This design was run with a modified .lib file in place of the original IHP SG13G2 PDK's. Gate delays, capacitances and power were changed (see the excerpt below), so these are not the results of the original IHP SG13G2. The PDK's .lef, .gds and wire RC files are unchanged.

File: config.mk
export PLATFORM = ihp-sg13g2
export DESIGN_NAME = tpu_core_param
export DESIGN_NICKNAME = d
export VERILOG_FILES = /design/src/rtl/tpu_core_param.sv
export SDC_FILE = /design/constraint.sdc
export NUM_CORES = 2
export LEC_CHECK = 0
export ABC_AREA = 1
export BUFFER_PORTS_ARGS = -buffer_cell sg13g2_buf_1
export CORE_MARGIN = 20
export CORE_UTILIZATION = 68
export CTS_CLUSTER_DIAMETER = 40
export DETAILED_ROUTE_END_ITERATION = 8
export GPL_TIMING_DRIVEN = 1
export LIB_FILES = /design/modified/sg13g2_stdcell_typ_1p20V_25C.lib
export PLACE_DENSITY = 0.94
export SLEW_MARGIN = 30
export SYNTH_ARGS = -nofsm -noshare
export SYNTH_HDL_FRONTEND = slang
export SYNTH_SLANG_ARGS = --single-unit
File: constraint.sdc
create_clock -name clk -period 9.38 [get_ports clk]
set_input_delay 0.938 -clock clk [delete_from_list [all_inputs] [get_ports clk]]
set_output_delay 0.938 -clock clk [all_outputs]
set_load 0.02 [all_outputs]
File: src/rtl/tpu_core_param.sv
// tpu_core_param: parametrised N x N output-stationary MAC array driven by a 16-bit instruction stream.
// Ports: clk, rst_n (async active-low); instr_valid/instr_ready handshake on instruction
// ([15:14] op, [13:11] row, [10:8] col, [7:0] data); result = saturated C[row][col] from the last READ;
// busy high during a RUN sequence; done pulses for one cycle when a RUN completes.
module tpu_core_param #(
  parameter int N = 4,
  parameter int ACC_WIDTH = 16,
  parameter int OUT_WIDTH = 8,
  parameter int SIGNED = 0
) (
  input  logic                 clk,
  input  logic                 rst_n,
  input  logic                 instr_valid,
  output logic                 instr_ready,
  input  logic [15:0]          instruction,
  output logic [OUT_WIDTH-1:0] result,
  output logic                 busy,
  output logic                 done
);
  localparam int KW = $clog2(N);
  typedef enum logic [1:0] {IDLE, RUN, DONE} state_t;
  state_t state, state_nx;
  logic [KW-1:0] k;
  logic clr;
  logic [7:0] a [N][N];
  logic [7:0] b [N][N];
  logic [ACC_WIDTH-1:0] c [N][N];
  logic [1:0] op;
  logic [2:0] row, col;
  logic [7:0] data;
  logic [KW-1:0] ri, ci;
  logic accept, in_range, start, last;
  logic [ACC_WIDTH-1:0] rd, hi;
  logic signed [ACC_WIDTH-1:0] rs, sh;
  logic [OUT_WIDTH-1:0] sat;
  assign op = instruction[15:14];
  assign row = instruction[13:11];
  assign col = instruction[10:8];
  assign data = instruction[7:0];
  assign ri = row[KW-1:0];
  assign ci = col[KW-1:0];
  assign busy = state == RUN;
  assign done = state == DONE;
  assign instr_ready = ~busy;
  assign accept = instr_valid & instr_ready;
  assign in_range = int'(row) < N && int'(col) < N;
  assign start = accept && op == 2'b11 && !data[1];
  assign last = k == KW'(N - 1);
  // 9-bit extension makes one signed multiplier serve both operand modes.
  function automatic logic [ACC_WIDTH-1:0] mul(input logic [7:0] x, input logic [7:0] y);
    logic signed [17:0] p;
    p = $signed({(SIGNED != 0) && x[7], x}) * $signed({(SIGNED != 0) && y[7], y});
    return ACC_WIDTH'(p);
  endfunction
  // In range when every bit above the result field is a copy of the sign (signed) or zero (unsigned).
  always_comb begin
    rd = in_range ? c[ri][ci] : '0;
    rs = rd;
    sh = rs >>> (OUT_WIDTH - 1);
    hi = (SIGNED != 0) ? sh : rd >> OUT_WIDTH;
    sat = rd[OUT_WIDTH-1:0];
    if (!(hi == '0 || (SIGNED != 0 && hi == '1)))
      sat = (SIGNED != 0) ? {rd[ACC_WIDTH-1], {(OUT_WIDTH-1){~rd[ACC_WIDTH-1]}}} : '1;
  end
  always_comb begin
    state_nx = state;
    state_nx = (state == RUN) ? (last ? DONE : RUN) : (start ? RUN : IDLE);
  end
  always_ff @(posedge clk or negedge rst_n)
    if (!rst_n) state <= IDLE;
    else state <= state_nx;
  always_ff @(posedge clk or negedge rst_n) begin
    if (!rst_n) begin
      k <= '0;
      clr <= 1'b0;
      result <= '0;
      for (int i = 0; i < N; i++)
        for (int j = 0; j < N; j++) begin
          a[i][j] <= '0;
          b[i][j] <= '0;
          c[i][j] <= '0;
        end
    end else begin
      if (state == RUN) begin
        k <= last ? '0 : k + KW'(1);
        for (int i = 0; i < N; i++)
          for (int j = 0; j < N; j++)
            c[i][j] <= (clr && k == '0 ? '0 : c[i][j]) + mul(a[i][k], b[k][j]);
      end
      if (accept)
        case (op)
          2'b00: if (in_range) a[ri][ci] <= data;
          2'b01: if (in_range) b[ri][ci] <= data;
          2'b10: result <= sat;
          default: begin
            if (data[1:0] == 2'b10)
              for (int i = 0; i < N; i++)
                for (int j = 0; j < N; j++)
                  c[i][j] <= '0;
            if (start) begin
              k <= '0;
              clr <= data[0];
            end
          end
        endcase
    end
  end
endmodule

File: ihp-sg13g2_excerpts/config.mk
# Some lines of ihp-sg13g2/config.mk
# A value set with ?= is a default, which the design's own settings replace.
export DONT_USE_CELLS += \
sg13g2_lgcp_1 \
sg13g2_sighold \
sg13g2_slgcp_1 \
sg13g2_dfrbp_2
export IO_PLACER_V ?= Metal2
export IO_PLACER_H ?= Metal3
export MIN_ROUTING_LAYER    ?= Metal2
export MAX_ROUTING_LAYER    ?= Metal5
File: ihp-sg13g2_excerpts/tech.lef
# Some lines of ihp-sg13g2/lef/sg13g2_tech.lef
LAYER Metal1
  TYPE ROUTING ;
  DIRECTION HORIZONTAL ;
  PITCH 0.42 ;
  WIDTH 0.16 ;
END Metal1
LAYER Metal2
  TYPE ROUTING ;
  DIRECTION VERTICAL ;
  PITCH 0.48 ;
  WIDTH 0.20 ;
END Metal2
LAYER Metal3
  TYPE ROUTING ;
  DIRECTION HORIZONTAL ;
  PITCH 0.42 ;
  WIDTH 0.20 ;
END Metal3
LAYER Metal4
  TYPE ROUTING ;
  DIRECTION VERTICAL ;
  PITCH 0.48 ;
  WIDTH 0.20 ;
END Metal4
LAYER Metal5
  TYPE ROUTING ;
  DIRECTION HORIZONTAL ;
  PITCH 0.42 ;
  WIDTH 0.20 ;
END Metal5
# Some lines of ihp-sg13g2/lef/sg13g2_stdcell.lef
SITE CoreSite
  CLASS CORE ;
  SIZE 0.48 BY 3.78 ;
END CoreSite
File: ihp-sg13g2_excerpts/setRC.tcl
# Some lines of ihp-sg13g2/setRC.tcl
# Resistance in kohm and capacitance in pF, per um of wire. Final timing uses extracted values instead.
set_layer_rc -layer Metal2 -resistance 2.53519E-03 -capacitance 1.69121E-04
set_layer_rc -layer Metal3 -resistance 1.54329E-03 -capacitance 1.82832E-04
set_layer_rc -layer Metal4 -resistance 6.31424E-04 -capacitance 1.66454E-04
set_layer_rc -layer Metal5 -resistance 6.84051E-04 -capacitance 8.57431E-05
set_wire_rc -signal -resistance 2.07259E-03 -capacitance 1.73072E-04
set_wire_rc -clock -resistance 2.48603E-03 -capacitance 1.44812E-04
File: ihp-sg13g2_excerpts/modified/cells.lib
/* Modified .lib (not the original IHP SG13G2 values) */
/* Excerpt of the modified library that the flow read. Cells: for some kinds of gate, the type with
   the most total area after synthesis. It also covers part of the worst setup path after synthesis.
   Delay tables are given for some arcs of that path, cut to the rows and columns near its slews and
   loads. Where several tables fit an arc's edges, the slowest sets its delay; tables that set no
   delay on this path are left out. Further tables are examples, with their first few index points
   only. Everything else is left out. */
/* /design/modified/sg13g2_stdcell_typ_1p20V_25C.lib (modified) */
library (sg13g2_stdcell_typ_1p20V_25C) {
  delay_model : table_lookup;
  capacitive_load_unit (1,pf);
  leakage_power_unit : "1pW";
  time_unit : "1ns";
  voltage_unit : "1V";
  input_threshold_pct_fall : 50;
  input_threshold_pct_rise : 50;
  nom_voltage : 1.2;
  output_threshold_pct_fall : 50;
  output_threshold_pct_rise : 50;
  slew_lower_threshold_pct_fall : 20;
  slew_lower_threshold_pct_rise : 20;
  slew_upper_threshold_pct_fall : 80;
  slew_upper_threshold_pct_rise : 80;
  power_lut_template (POWER_7x7ds1) {
    variable_1 : input_transition_time;
    variable_2 : total_output_net_capacitance;
  }
  lu_table_template (TIMING_DELAY_7x7ds1) {
    variable_1 : input_net_transition;
    variable_2 : total_output_net_capacitance;
  }
  power_lut_template (passive_POWER_7x1ds1) {
    variable_1 : input_transition_time;
  }
  cell (sg13g2_a21oi_1) {
    area : 9.072;
    cell_leakage_power : 155.689;
    pin (Y) {
      direction : "output";
      function : "!((A1*A2)+B1)";
      timing () {
        related_pin : "A1";
        timing_sense : negative_unate;
        timing_type : combinational;
        cell_fall (TIMING_DELAY_7x7ds1) {
          index_1 ("0.0186, 0.0966, 0.174, 0.3294");
          index_2 ("0.001, 0.0234");
          values ( \
            "0.0394872, 0.134277", \
            "0.0686326, 0.176287", \
            "0.0868663, 0.213236", \
            "0.112125, 0.271752" \
          );
        }
      }
      internal_power () {
        related_pin : "B1";
        rise_power (POWER_7x7ds1) {
          index_1 ("0.0186, 0.0966, 0.174");
          index_2 ("0.001, 0.0234");
          values ( \
            "0.00235911, 0.00282981", \
            "0.00229658, 0.00256801", \
            "0.00245858, 0.00248748" \
          );
        }
      }
    }
    pin (A1) {
      direction : "input";
      capacitance : 0.00283308;
    }
    pin (A2) {
      direction : "input";
      capacitance : 0.00286652;
    }
    pin (B1) {
      direction : "input";
      capacitance : 0.00270559;
    }
  }
  cell (sg13g2_and2_1) {
    area : 9.072;
    cell_leakage_power : 163.756;
    pin (X) {
      direction : "output";
      function : "(A*B)";
      timing () {
        related_pin : "A";
        timing_sense : positive_unate;
        timing_type : combinational;
        cell_rise (TIMING_DELAY_7x7ds1) {
          index_1 ("0.0186, 0.0966");
          index_2 ("0.001, 0.0234");
          values ( \
            "0.114695, 0.233692", \
            "0.170383, 0.291064" \
          );
        }
      }
    }
    pin (A) {
      direction : "input";
      capacitance : 0.00254256;
    }
    pin (B) {
      direction : "input";
      capacitance : 0.00253612;
    }
  }
  cell (sg13g2_buf_4) {
    area : 14.5152;
    pin (X) {
      direction : "output";
      function : "A";
      timing () {
        related_pin : "A";
        timing_sense : positive_unate;
        timing_type : combinational;
        cell_rise (TIMING_DELAY_7x7ds1) {
          index_1 ("0.0186, 0.0966");
          index_2 ("0.001, 0.0936");
          values ( \
            "0.0807835, 0.166978", \
            "0.128321, 0.215864" \
          );
        }
      }
    }
    pin (A) {
      direction : "input";
      capacitance : 0.0044796;
    }
  }
  cell (sg13g2_buf_8) {
    area : 23.5872;
    cell_leakage_power : 706.544;
    pin (X) {
      direction : "output";
      function : "A";
    }
    pin (A) {
      direction : "input";
      capacitance : 0.0103646;
    }
  }
  cell (sg13g2_dfrbpq_1) {
    area : 48.9888;
    cell_leakage_power : 806.615;
    pin (Q) {
      direction : "output";
      function : "IQ";
      timing () {
        related_pin : "CLK";
        timing_sense : non_unate;
        timing_type : rising_edge;
        cell_rise (TIMING_DELAY_7x7ds1) {
          index_1 ("0.0186, 0.0966");
          index_2 ("0.001, 0.0234");
          values ( \
            "0.153186, 0.217125", \
            "0.190005, 0.254508" \
          );
        }
      }
    }
    pin (CLK) {
      direction : "input";
      capacitance : 0.00243732;
      internal_power () {
        rise_power (passive_POWER_7x1ds1) {
          index_1 ("0.0186, 0.0966");
          values ( \
            "0.00905838, 0.00874161" \
          );
        }
      }
    }
    pin (D) {
      direction : "input";
      capacitance : 0.00124927;
    }
    pin (RESET_B) {
      direction : "input";
      capacitance : 0.00447626;
    }
    ff (IQ,IQN) {
      clear : "RESET_B'";
      clocked_on : "CLK";
      next_state : "D";
    }
  }
  cell (sg13g2_inv_1) {
    area : 5.4432;
    cell_leakage_power : 60.4831;
    pin (Y) {
      direction : "output";
      function : "!(A)";
    }
    pin (A) {
      direction : "input";
      capacitance : 0.00255203;
    }
  }
  cell (sg13g2_inv_8) {
    area : 18.144;
    pin (Y) {
      direction : "output";
      function : "!(A)";
      timing () {
        related_pin : "A";
        timing_sense : negative_unate;
        timing_type : combinational;
        cell_fall (TIMING_DELAY_7x7ds1) {
          index_1 ("0.0186, 0.0966");
          index_2 ("0.001, 0.1872");
          values ( \
            "0.0152996, 0.0694218", \
            "0.0298414, 0.113171" \
          );
        }
      }
    }
    pin (A) {
      direction : "input";
      capacitance : 0.0199811;
    }
  }
  cell (sg13g2_nand2_1) {
    area : 7.2576;
    cell_leakage_power : 97.4947;
    pin (Y) {
      direction : "output";
      function : "!(A*B)";
    }
    pin (A) {
      direction : "input";
      capacitance : 0.00277049;
    }
    pin (B) {
      direction : "input";
      capacitance : 0.002859;
    }
  }
  cell (sg13g2_nand2_2) {
    area : 10.8864;
    pin (Y) {
      direction : "output";
      function : "!(A*B)";
      timing () {
        related_pin : "A";
        timing_sense : negative_unate;
        timing_type : combinational;
        cell_fall (TIMING_DELAY_7x7ds1) {
          index_1 ("0.0966, 0.174");
          index_2 ("0.001, 0.0468");
          values ( \
            "0.0734829, 0.256526", \
            "0.0912937, 0.310823" \
          );
        }
      }
    }
    pin (A) {
      direction : "input";
      capacitance : 0.00536796;
    }
    pin (B) {
      direction : "input";
      capacitance : 0.0054846;
    }
  }
  cell (sg13g2_nor2_1) {
    area : 7.2576;
    cell_leakage_power : 77.1189;
    pin (Y) {
      direction : "output";
      function : "!(A+B)";
      internal_power () {
        related_pin : "B";
        rise_power (POWER_7x7ds1) {
          index_1 ("0.0186, 0.0966, 0.174");
          index_2 ("0.001, 0.0234");
          values ( \
            "0.00178203, 0.00211535", \
            "0.00171549, 0.00191327", \
            "0.00183842, 0.00189563" \
          );
        }
      }
    }
    pin (A) {
      direction : "input";
      capacitance : 0.00328393;
    }
    pin (B) {
      direction : "input";
      capacitance : 0.00315258;
    }
  }
  cell (sg13g2_nor2_2) {
    area : 10.8864;
    pin (Y) {
      direction : "output";
      function : "!(A+B)";
      timing () {
        related_pin : "A";
        timing_sense : negative_unate;
        timing_type : combinational;
        cell_rise (TIMING_DELAY_7x7ds1) {
          index_1 ("0.0186, 0.0966");
          index_2 ("0.0234, 0.039, 0.0648");
          values ( \
            "0.134878, 0.192481, 0.287326", \
            "0.17386, 0.232475, 0.327857" \
          );
        }
      }
    }
    pin (A) {
      direction : "input";
      capacitance : 0.00626759;
    }
    pin (B) {
      direction : "input";
      capacitance : 0.00605267;
    }
  }
  cell (sg13g2_o21ai_1) {
    area : 9.072;
    cell_leakage_power : 151.968;
    pin (Y) {
      direction : "output";
      function : "!((A1+A2)*B1)";
      timing () {
        related_pin : "A1";
        timing_sense : negative_unate;
        timing_type : combinational;
        cell_rise (TIMING_DELAY_7x7ds1) {
          index_1 ("0.0186, 0.0966");
          index_2 ("0.001, 0.0234, 0.039");
          values ( \
            "0.0728572, 0.243753, 0.360773", \
            "0.10393, 0.279075, 0.396402" \
          );
        }
      }
    }
    pin (A1) {
      direction : "input";
      capacitance : 0.00340527;
    }
    pin (A2) {
      direction : "input";
      capacitance : 0.00337401;
    }
    pin (B1) {
      direction : "input";
      capacitance : 0.00324173;
    }
  }
  cell (sg13g2_or3_1) {
    area : 12.7008;
    cell_leakage_power : 212.146;
    pin (X) {
      direction : "output";
      function : "(A+B+C)";
      timing () {
        related_pin : "A";
        timing_sense : positive_unate;
        timing_type : combinational;
        cell_rise (TIMING_DELAY_7x7ds1) {
          index_1 ("0.0186, 0.0966");
          index_2 ("0.001, 0.0234, 0.039");
          values ( \
            "0.0897334, 0.183754, 0.244511", \
            "0.146564, 0.241133, 0.301834" \
          );
        }
      }
    }
    pin (A) {
      direction : "input";
      capacitance : 0.00246452;
    }
    pin (B) {
      direction : "input";
      capacitance : 0.00240125;
    }
    pin (C) {
      direction : "input";
      capacitance : 0.00228293;
    }
  }
  cell (sg13g2_xnor2_1) {
    area : 14.5152;
    cell_leakage_power : 179.186;
    pin (Y) {
      direction : "output";
      function : "!(A^B)";
    }
    pin (A) {
      direction : "input";
      capacitance : 0.00567801;
    }
    pin (B) {
      direction : "input";
      capacitance : 0.00513919;
    }
  }
  cell (sg13g2_xor2_1) {
    area : 14.5152;
    pin (X) {
      direction : "output";
      function : "(A^B)";
      timing () {
        related_pin : "B";
        timing_sense : positive_unate;
        timing_type : combinational;
        when : "!A";
        cell_rise (TIMING_DELAY_7x7ds1) {
          index_1 ("0.0966, 0.174");
          index_2 ("0.001, 0.0234, 0.039");
          values ( \
            "0.135905, 0.30315, 0.417868", \
            "0.163159, 0.330501, 0.445204" \
          );
        }
      }
    }
    pin (A) {
      direction : "input";
      capacitance : 0.00580272;
    }
    pin (B) {
      direction : "input";
      capacitance : 0.00518697;
    }
  }
}
Results with the modified .lib:
# Word-level counts from Yosys, hierarchy flattened
# Cells that the tools add are included.
# word_totals
ff_bits	525
latch_bits	0
ramBits	0
mem_bits_ro	0
inputBits	19
output_inout_bits	11
wordCells	177
n_memories	0
# classes
addsub	17
multipliers	16
div	0
order_cmp	7
n_eq_ne	7
shifts	0
n_mux	57
bitwise_logic	6
n_reduce_logical	15
# op_table
operator	count
$mux W256	4
$mux W16	19
$add A16 B16 Y16	16
$bwmux W128	2
$mul A8 B8 Y16	16
$bmux W64 S2	1
$mux W64	2
$mux W32	3
$mux W8	10
$bmux W32 S2	1
$bmux W8 S2	4
$demux W32 S2	1
$bmux W16 S2	1
$demux W8 S2	1
$logic_not A16 Y1	1
$mux W2	7
$eq A2 B2 Y1 const B	5
$ge A3 B3 Y1 const B	3
$not A2 Y3	3
$reduce_and A3 Y1	3
$logic_and A1 B1 Y1	6
$lt A3 B1 Y1 const B	2
$lt A3 B3 Y1 const B	2
$eq A2 B1 Y1 const B	2
other kinds (8)	10

# Depth between registers and ports, before layout
# depth
depth_word	10
ltp_mapped	39
ltp_nobuf	33

# Least setup slack after synthesis
# No wires, ideal clock.
# synth_timing
path_type	register -> register
startpoint	register k[0]
endpoint	register c[255] (netlist name)
setup_ps	122
arrival_ps	3781
required_ps	9258
path_slack_ps	5477
path_stages_with_launch	32
n_path_buf	8
synth_period_minus_slack_ps	3903
cell_sequence	dfrbpq_1 > buf_16 > inv_8 > nor2_2 > buf_16 > buf_16 > buf_16 > a22oi_1 > buf_8 > nand2_2 > buf_4 > inv_4 > buf_16 > buf_16 > nor2_2 > xnor2_1 > and2_1 > nor2_1 > xor2_1 > xnor2_1 > xor2_1 > xor2_1 > xor2_1 > xor2_1 > nor2_1 > nor2b_2 > nand2_2 > o21ai_1 > a21oi_1 > nor2_1 > a21oi_1 > a21oi_1
# synth_via
elab_chain_cells	10
elab_cells_between_ends	16
classes_between	add/sub (1); mul (1); mux (11); bitwise (1); reduce/logical (2)
# synth_lines
element	line	source
from (decl)	23	logic [KW-1:0] k;
from (signal assigned)	85	k <= last ? '0 : k + KW'(1);
$not A2 Y3 (not written as such)	88	c[i][j] <= (clr && k == '0 ? '0 : c[i][j]) + mul(a[i][k], b[k][j]);
$bmux W8 S2 or $bmux W32 S2 (tied branches)	88	
$mux W8 (not written as such) or $mux W32 (tied branches)	88	
$mux W8 (not written as such) or $mux W32 (tied branches)	n/a	
$mul A8 B8 Y16	52	p = $signed({(SIGNED != 0) && x[7], x}) * $signed({(SIGNED != 0) && y[7], y});
$add A16 B16 Y16 *	88	
$mux W256 *	84	if (state == RUN) begin
$mux W256	96	if (data[1:0] == 2'b10)
$mux W256	91	case (op)
$mux W256 *	90	if (accept)
to (signal, indexed assignment)	88	
to (decl)	27	logic [ACC_WIDTH-1:0] c [N][N];
# Mark *: on every way between the ends. The rest lies on a longest branch, timed or not. The select of a mux whose other input is x is not followed.
# A chain may end at the register's enable or synchronous reset.

# Worst setup path in the final report
# layout_timing
startpoint	register k[0]
endpoint	register c[142] (netlist name)
# layout_via
elab_chain_cells	10
elab_cells_between_ends	16
classes_between	add/sub (1); mul (1); mux (11); bitwise (1); reduce/logical (2)
# layout_lines
element	line
$not A2 Y3 (not written as such)	88
$bmux W8 S2 or $bmux W32 S2 (tied branches)	88
$mux W8 (not written as such) or $mux W32 (tied branches) (2 in series)	n/a
$mul A8 B8 Y16	52
$add A16 B16 Y16 *	88
$mux W256 *	84
$mux W256	96
$mux W256	91
$mux W256 *	90
# Marks and branches as above.

# Cells and area after synthesis, for the excerpt's cell types
# synth_cells_by_type
lib_cell	count	area_um2
dfrbpq_1	525	25719.1
nor2_1	2132	15473.2
a21oi_1	1559	14143.2
xnor2_1	806	11699.3
inv_1	1673	9106.5
nand2_1	1242	9013.9
xor2_1	542	7867.2
o21ai_1	734	6658.8
buf_8	158	3726.8
nand2_2	187	2035.8
nor2_2	176	1916.0
buf_4	99	1437.0
and2_1	122	1106.8
inv_8	5	90.7
or3_1	1	12.7
types not in the excerpt (22)	2164	23669.4
all cells	12125	133676.5

# Cell delays on the worst setup path before layout
# No wires, ideal clock.
# synth_launch
path_type	register -> register
launch_clock_arrival_ns	0.0000
# synth_path_arcs
lib_cell	pins	edges	input_slew_ns	fanout	load_cap_pF	arc_delay_ns
dfrbpq_1	CLK->Q	rise->rise	0.0000	1	0.0210	0.2013
buf_16	A->X	rise->rise	0.0920	4	0.0360	0.1122
inv_8	A->Y	rise->fall	0.0299	3	0.0155	0.0220
nor2_2	A->Y	fall->rise	0.0138	2	0.0239	0.1342
buf_16	A->X	rise->rise	0.1476	10	0.0651	0.1400
buf_16	A->X	rise->rise	0.0407	10	0.0651	0.0905
buf_16	A->X	rise->rise	0.0353	10	0.0289	0.0793
a22oi_1	B2->Y	rise->fall	0.0250	1	0.0102	0.0758
buf_8	A->X	fall->fall	0.0849	6	0.0191	0.1152
nand2_2	B->Y	fall->rise	0.0285	1	0.0047	0.0500
buf_4	A->X	rise->rise	0.0374	7	0.0350	0.1240
inv_4	A->Y	rise->fall	0.0592	3	0.0297	0.0447
[... 8 more ...]	n/a	n/a	n/a	n/a	n/a	n/a
xor2_1	B->X	rise->rise	0.1405	2	0.0081	0.2042
xor2_1	B->X	rise->rise	0.1303	2	0.0081	0.2006
xor2_1	B->X	rise->rise	0.1325	2	0.0081	0.2014
xor2_1	B->X	rise->rise	0.1265	2	0.0087	0.2038
nor2_1	B->Y	rise->fall	0.1362	2	0.0086	0.1003
nor2b_2	A->Y	fall->rise	0.0756	3	0.0171	0.1238
nand2_2	A->Y	rise->fall	0.1213	1	0.0033	0.0890
o21ai_1	A1->Y	fall->rise	0.0620	2	0.0080	0.1440
a21oi_1	A1->Y	rise->fall	0.1285	2	0.0063	0.1032
nor2_1	B->Y	fall->rise	0.0740	1	0.0028	0.0801
a21oi_1	A1->Y	rise->fall	0.0672	1	0.0029	0.0662
a21oi_1	A1->Y	fall->rise	0.0538	1	0.0012	0.0600
# synth_capture
arrival_ns	3.7808
required_ns	9.2578
path_slack_ns	5.4770

Results with the modified .lib:
==> out/metrics.cfg <==
[sta]
slew_headroom_pct = 37.4
clock.fmax_ghz = 0.150
rsz0062_at_grt = false
tightest_slew_ns = 1.57
maxSlewViolCount = 0
fin_tns_setup_ns = 0
finalCritPeriodShare_pct = 71.2
drv_fanout = 1
holdWs_ns = 0.307
setup_viol = 0
period_minus_slack_ns = 6.68
fin_skew_ns = 0.0624
hold_viol = 0

[clock_network]
clkLatencyLatePin_ns = 0.49
cts_hold_buffers = 0
cts-root-buf = buf_16
clockBufferDepth = 3
h-tree-depth = 4
clkSlewWorstSetupHoldPaths_ns = 0.03
cts.sinks = 525
post_cts.repair.setup_buffers = 0
cts_made_buffers = 124
cts_tree = done
cts_resized = 0

[critical_path]
rr_worst_depth = 29
r2r_start = k[0]
cp_data_arrival_time_ns = 7.05
reg2reg_to = c[142]
path_max_fanout = 8
worst_ep_required_time_ns = 9.75
critPathBufInv = 6
criticalPathCategory = reg -> reg
endpoint_kind = flip-flop
cp-start-kind = flip-flop
crit_family = compound AO/OA/AOI/OAI gates
crit_path_top_delay_cell = a22oi_1
r2r_setup_slack_ns = 2.70
cpPeakStageDelay_ns = 0.52
cp_common_cell = buf_1

[grt]
gr-total-overflow = 0
grt_usage_pct = 19.3
grt_max_degree = 17
grt_pass1_wl_um = 540000
antenna_found_initial = 0
grt_pass1_vias = 76700

[die]
tapCellCount = 0
fp.dieH_um = 483
start_util_pct = 68.8
rows = 116
chipWidth_um = 483
die_area_sq_um = 234000
core_area_sq_um = 194000
boundaryPins = 30

[synthesis]
synth_top_area_cell = dfrbpq_1
syn_nets = 12100
avgSynthCellArea_sq_um = 11.0
synth_flop_cell = dfrbpq_1
synth_common_cells = nor2_1, inv_1, a21oi_1
synth_top_area_share_pct = 19.2
synth_area_sq_um = 134000
ys_ff_latch = 525
synth_cell_types = 37
synthCells = 12100
ys_warn_count = 1
yosysSeqAreaShare_pct = 19.2
ys_top_cells_by_area = dfrbpq_1, nor2_1, a21oi_1, xnor2_1, inv_1
yosysMostFrequentCell = nor2_1

[place]
dp_hpwl_um = 288000
place.gp.congestion = 0.635
place_inst = 12100
io_buffers = 29
placed_area_sq_um = 129000

[detailed_routing]
totalWireLength_um = 365000
vias_per_cell = 7.00
wl_per_cell_um = 29.5
dr.pass1.iters = 6
vias = 86400
drc = 0
ant_nets = 0
route.metal4.wl_um = 73300
metal2_length_um = 143000
metal3_length_um = 140000
drt-initial-drc-count = 9603

[power]
finalPower_w = 0.0135
peakVddDrop_mv = 6.05
p_leak_nw = 4580
powerDensity_nw_per_um2 = 99.5

[worst_hold_path]
min_from = c[20]
holdPathEnd = c[20]
whs_path_depth = 2
min_path_type = reg -> reg

[flow_run]
max-cap-violations = 0

[cells_and_area]
area_growth_pct = 1.30
fin_nets = 12300
fillCellCount = 9033
fin_area_sq_um = 135000
fin_cells = 12300
drive_gt1_share_pct = 6.65

[outcome]
outcome = finished, violations left
violations = fanout limit

cell type report:
type	count	area, sq um	share of cell area, %
Multi-Input combinational cell	9144	87800	64.8
Sequential cell	525	25700	19.0
Inverter	1757	9870	7.29
Clock buffer	150	6350	4.69
Timing Repair Buffer	704	5110	3.77
Clock inverter	60	573	0.423
Antenna cell	2	10.9	0.00804
metrics by stage:
| stage | setup slack (ns) | utilization [%] |
|---|---|---|
| after detailed placement | 3.13 | 66.1 |
| after floorplan | 5.48 | - |
| after global routing | 2.50 | 69.7 |
| after CTS | 3.05 | 69.7 |
| final | 2.70 | 69.7 |
| after global placement | 3.41 | 66.1 |
sequential cells by signal, indices dropped and copies added, names as in the netlist:
signal	cells
c	256
a	128
k	2
result	8
b	128
state	2
clr	1
worst reg2reg max path: cells and delay by family (launching register included):
kind                      cells  stage delay, ns
xor gates and xnor gates      4            0.90
AOI/OAI and AO/OA            11            2.10
and+or+nand+nor               8            1.52
DFF                           1            0.28
buffers and inverters         6            1.80
power by group:
group	switching (W)	internal (W)	total, W
Sequential	0.000406	0.00324	0.00365
Combinational	0.00481	0.00213	0.00695
Clock	0.00104	0.00184	0.00288
worst max-delay path by stage:
stage	from	end	slack, ns	cells past startpoint
detailed placement	k[0]	c[142]	3.13	29
CTS	k[0]	c[142]	3.05	29
global placement	k[0]	c[158]	3.41	29
global route	k[0]	c[158]	2.50	30
floorplan	k[0]	c[255]	5.48	31
finish	k[0]	c[142]	2.70	29
placed cells by master (no fill, tap or decap), types with 144 or more instances in the layout:
master and count:
inv_1 1693, nor3_1 153, a21oi_1 1559, a22oi_1 369, nor2_1 2132, nor2_2 176, xnor2_1 806, a21oi_2 144
nand2_2 187, nor2b_1 440, dfrbpq_1 525, xor2_1 542, nand2_1 1242, o21ai_1 734, buf_1 703, a221oi_1 169
kinds of logic after synthesis:
kind of cell / after synthesis / share of synthesized area, %
DFF: 525 / 19.2
xor gates and xnor gates: 1348 / 14.6
AOI/OAI and AO/OA: 3057 / 22.7
and+or+nand+nor: 4739 / 28.3
buffers and inverters: 2456 / 15.1
per-layer routing:
layer	track usage [%]	share of wire, %	vias up
Metal1	-	-	39200
Metal2	43.5	39	37700
Metal3	27.4	38	8664
Metal4	7.85	20	779
Metal5	0.692	2.3	-
(Power assumes the default switching activity.)
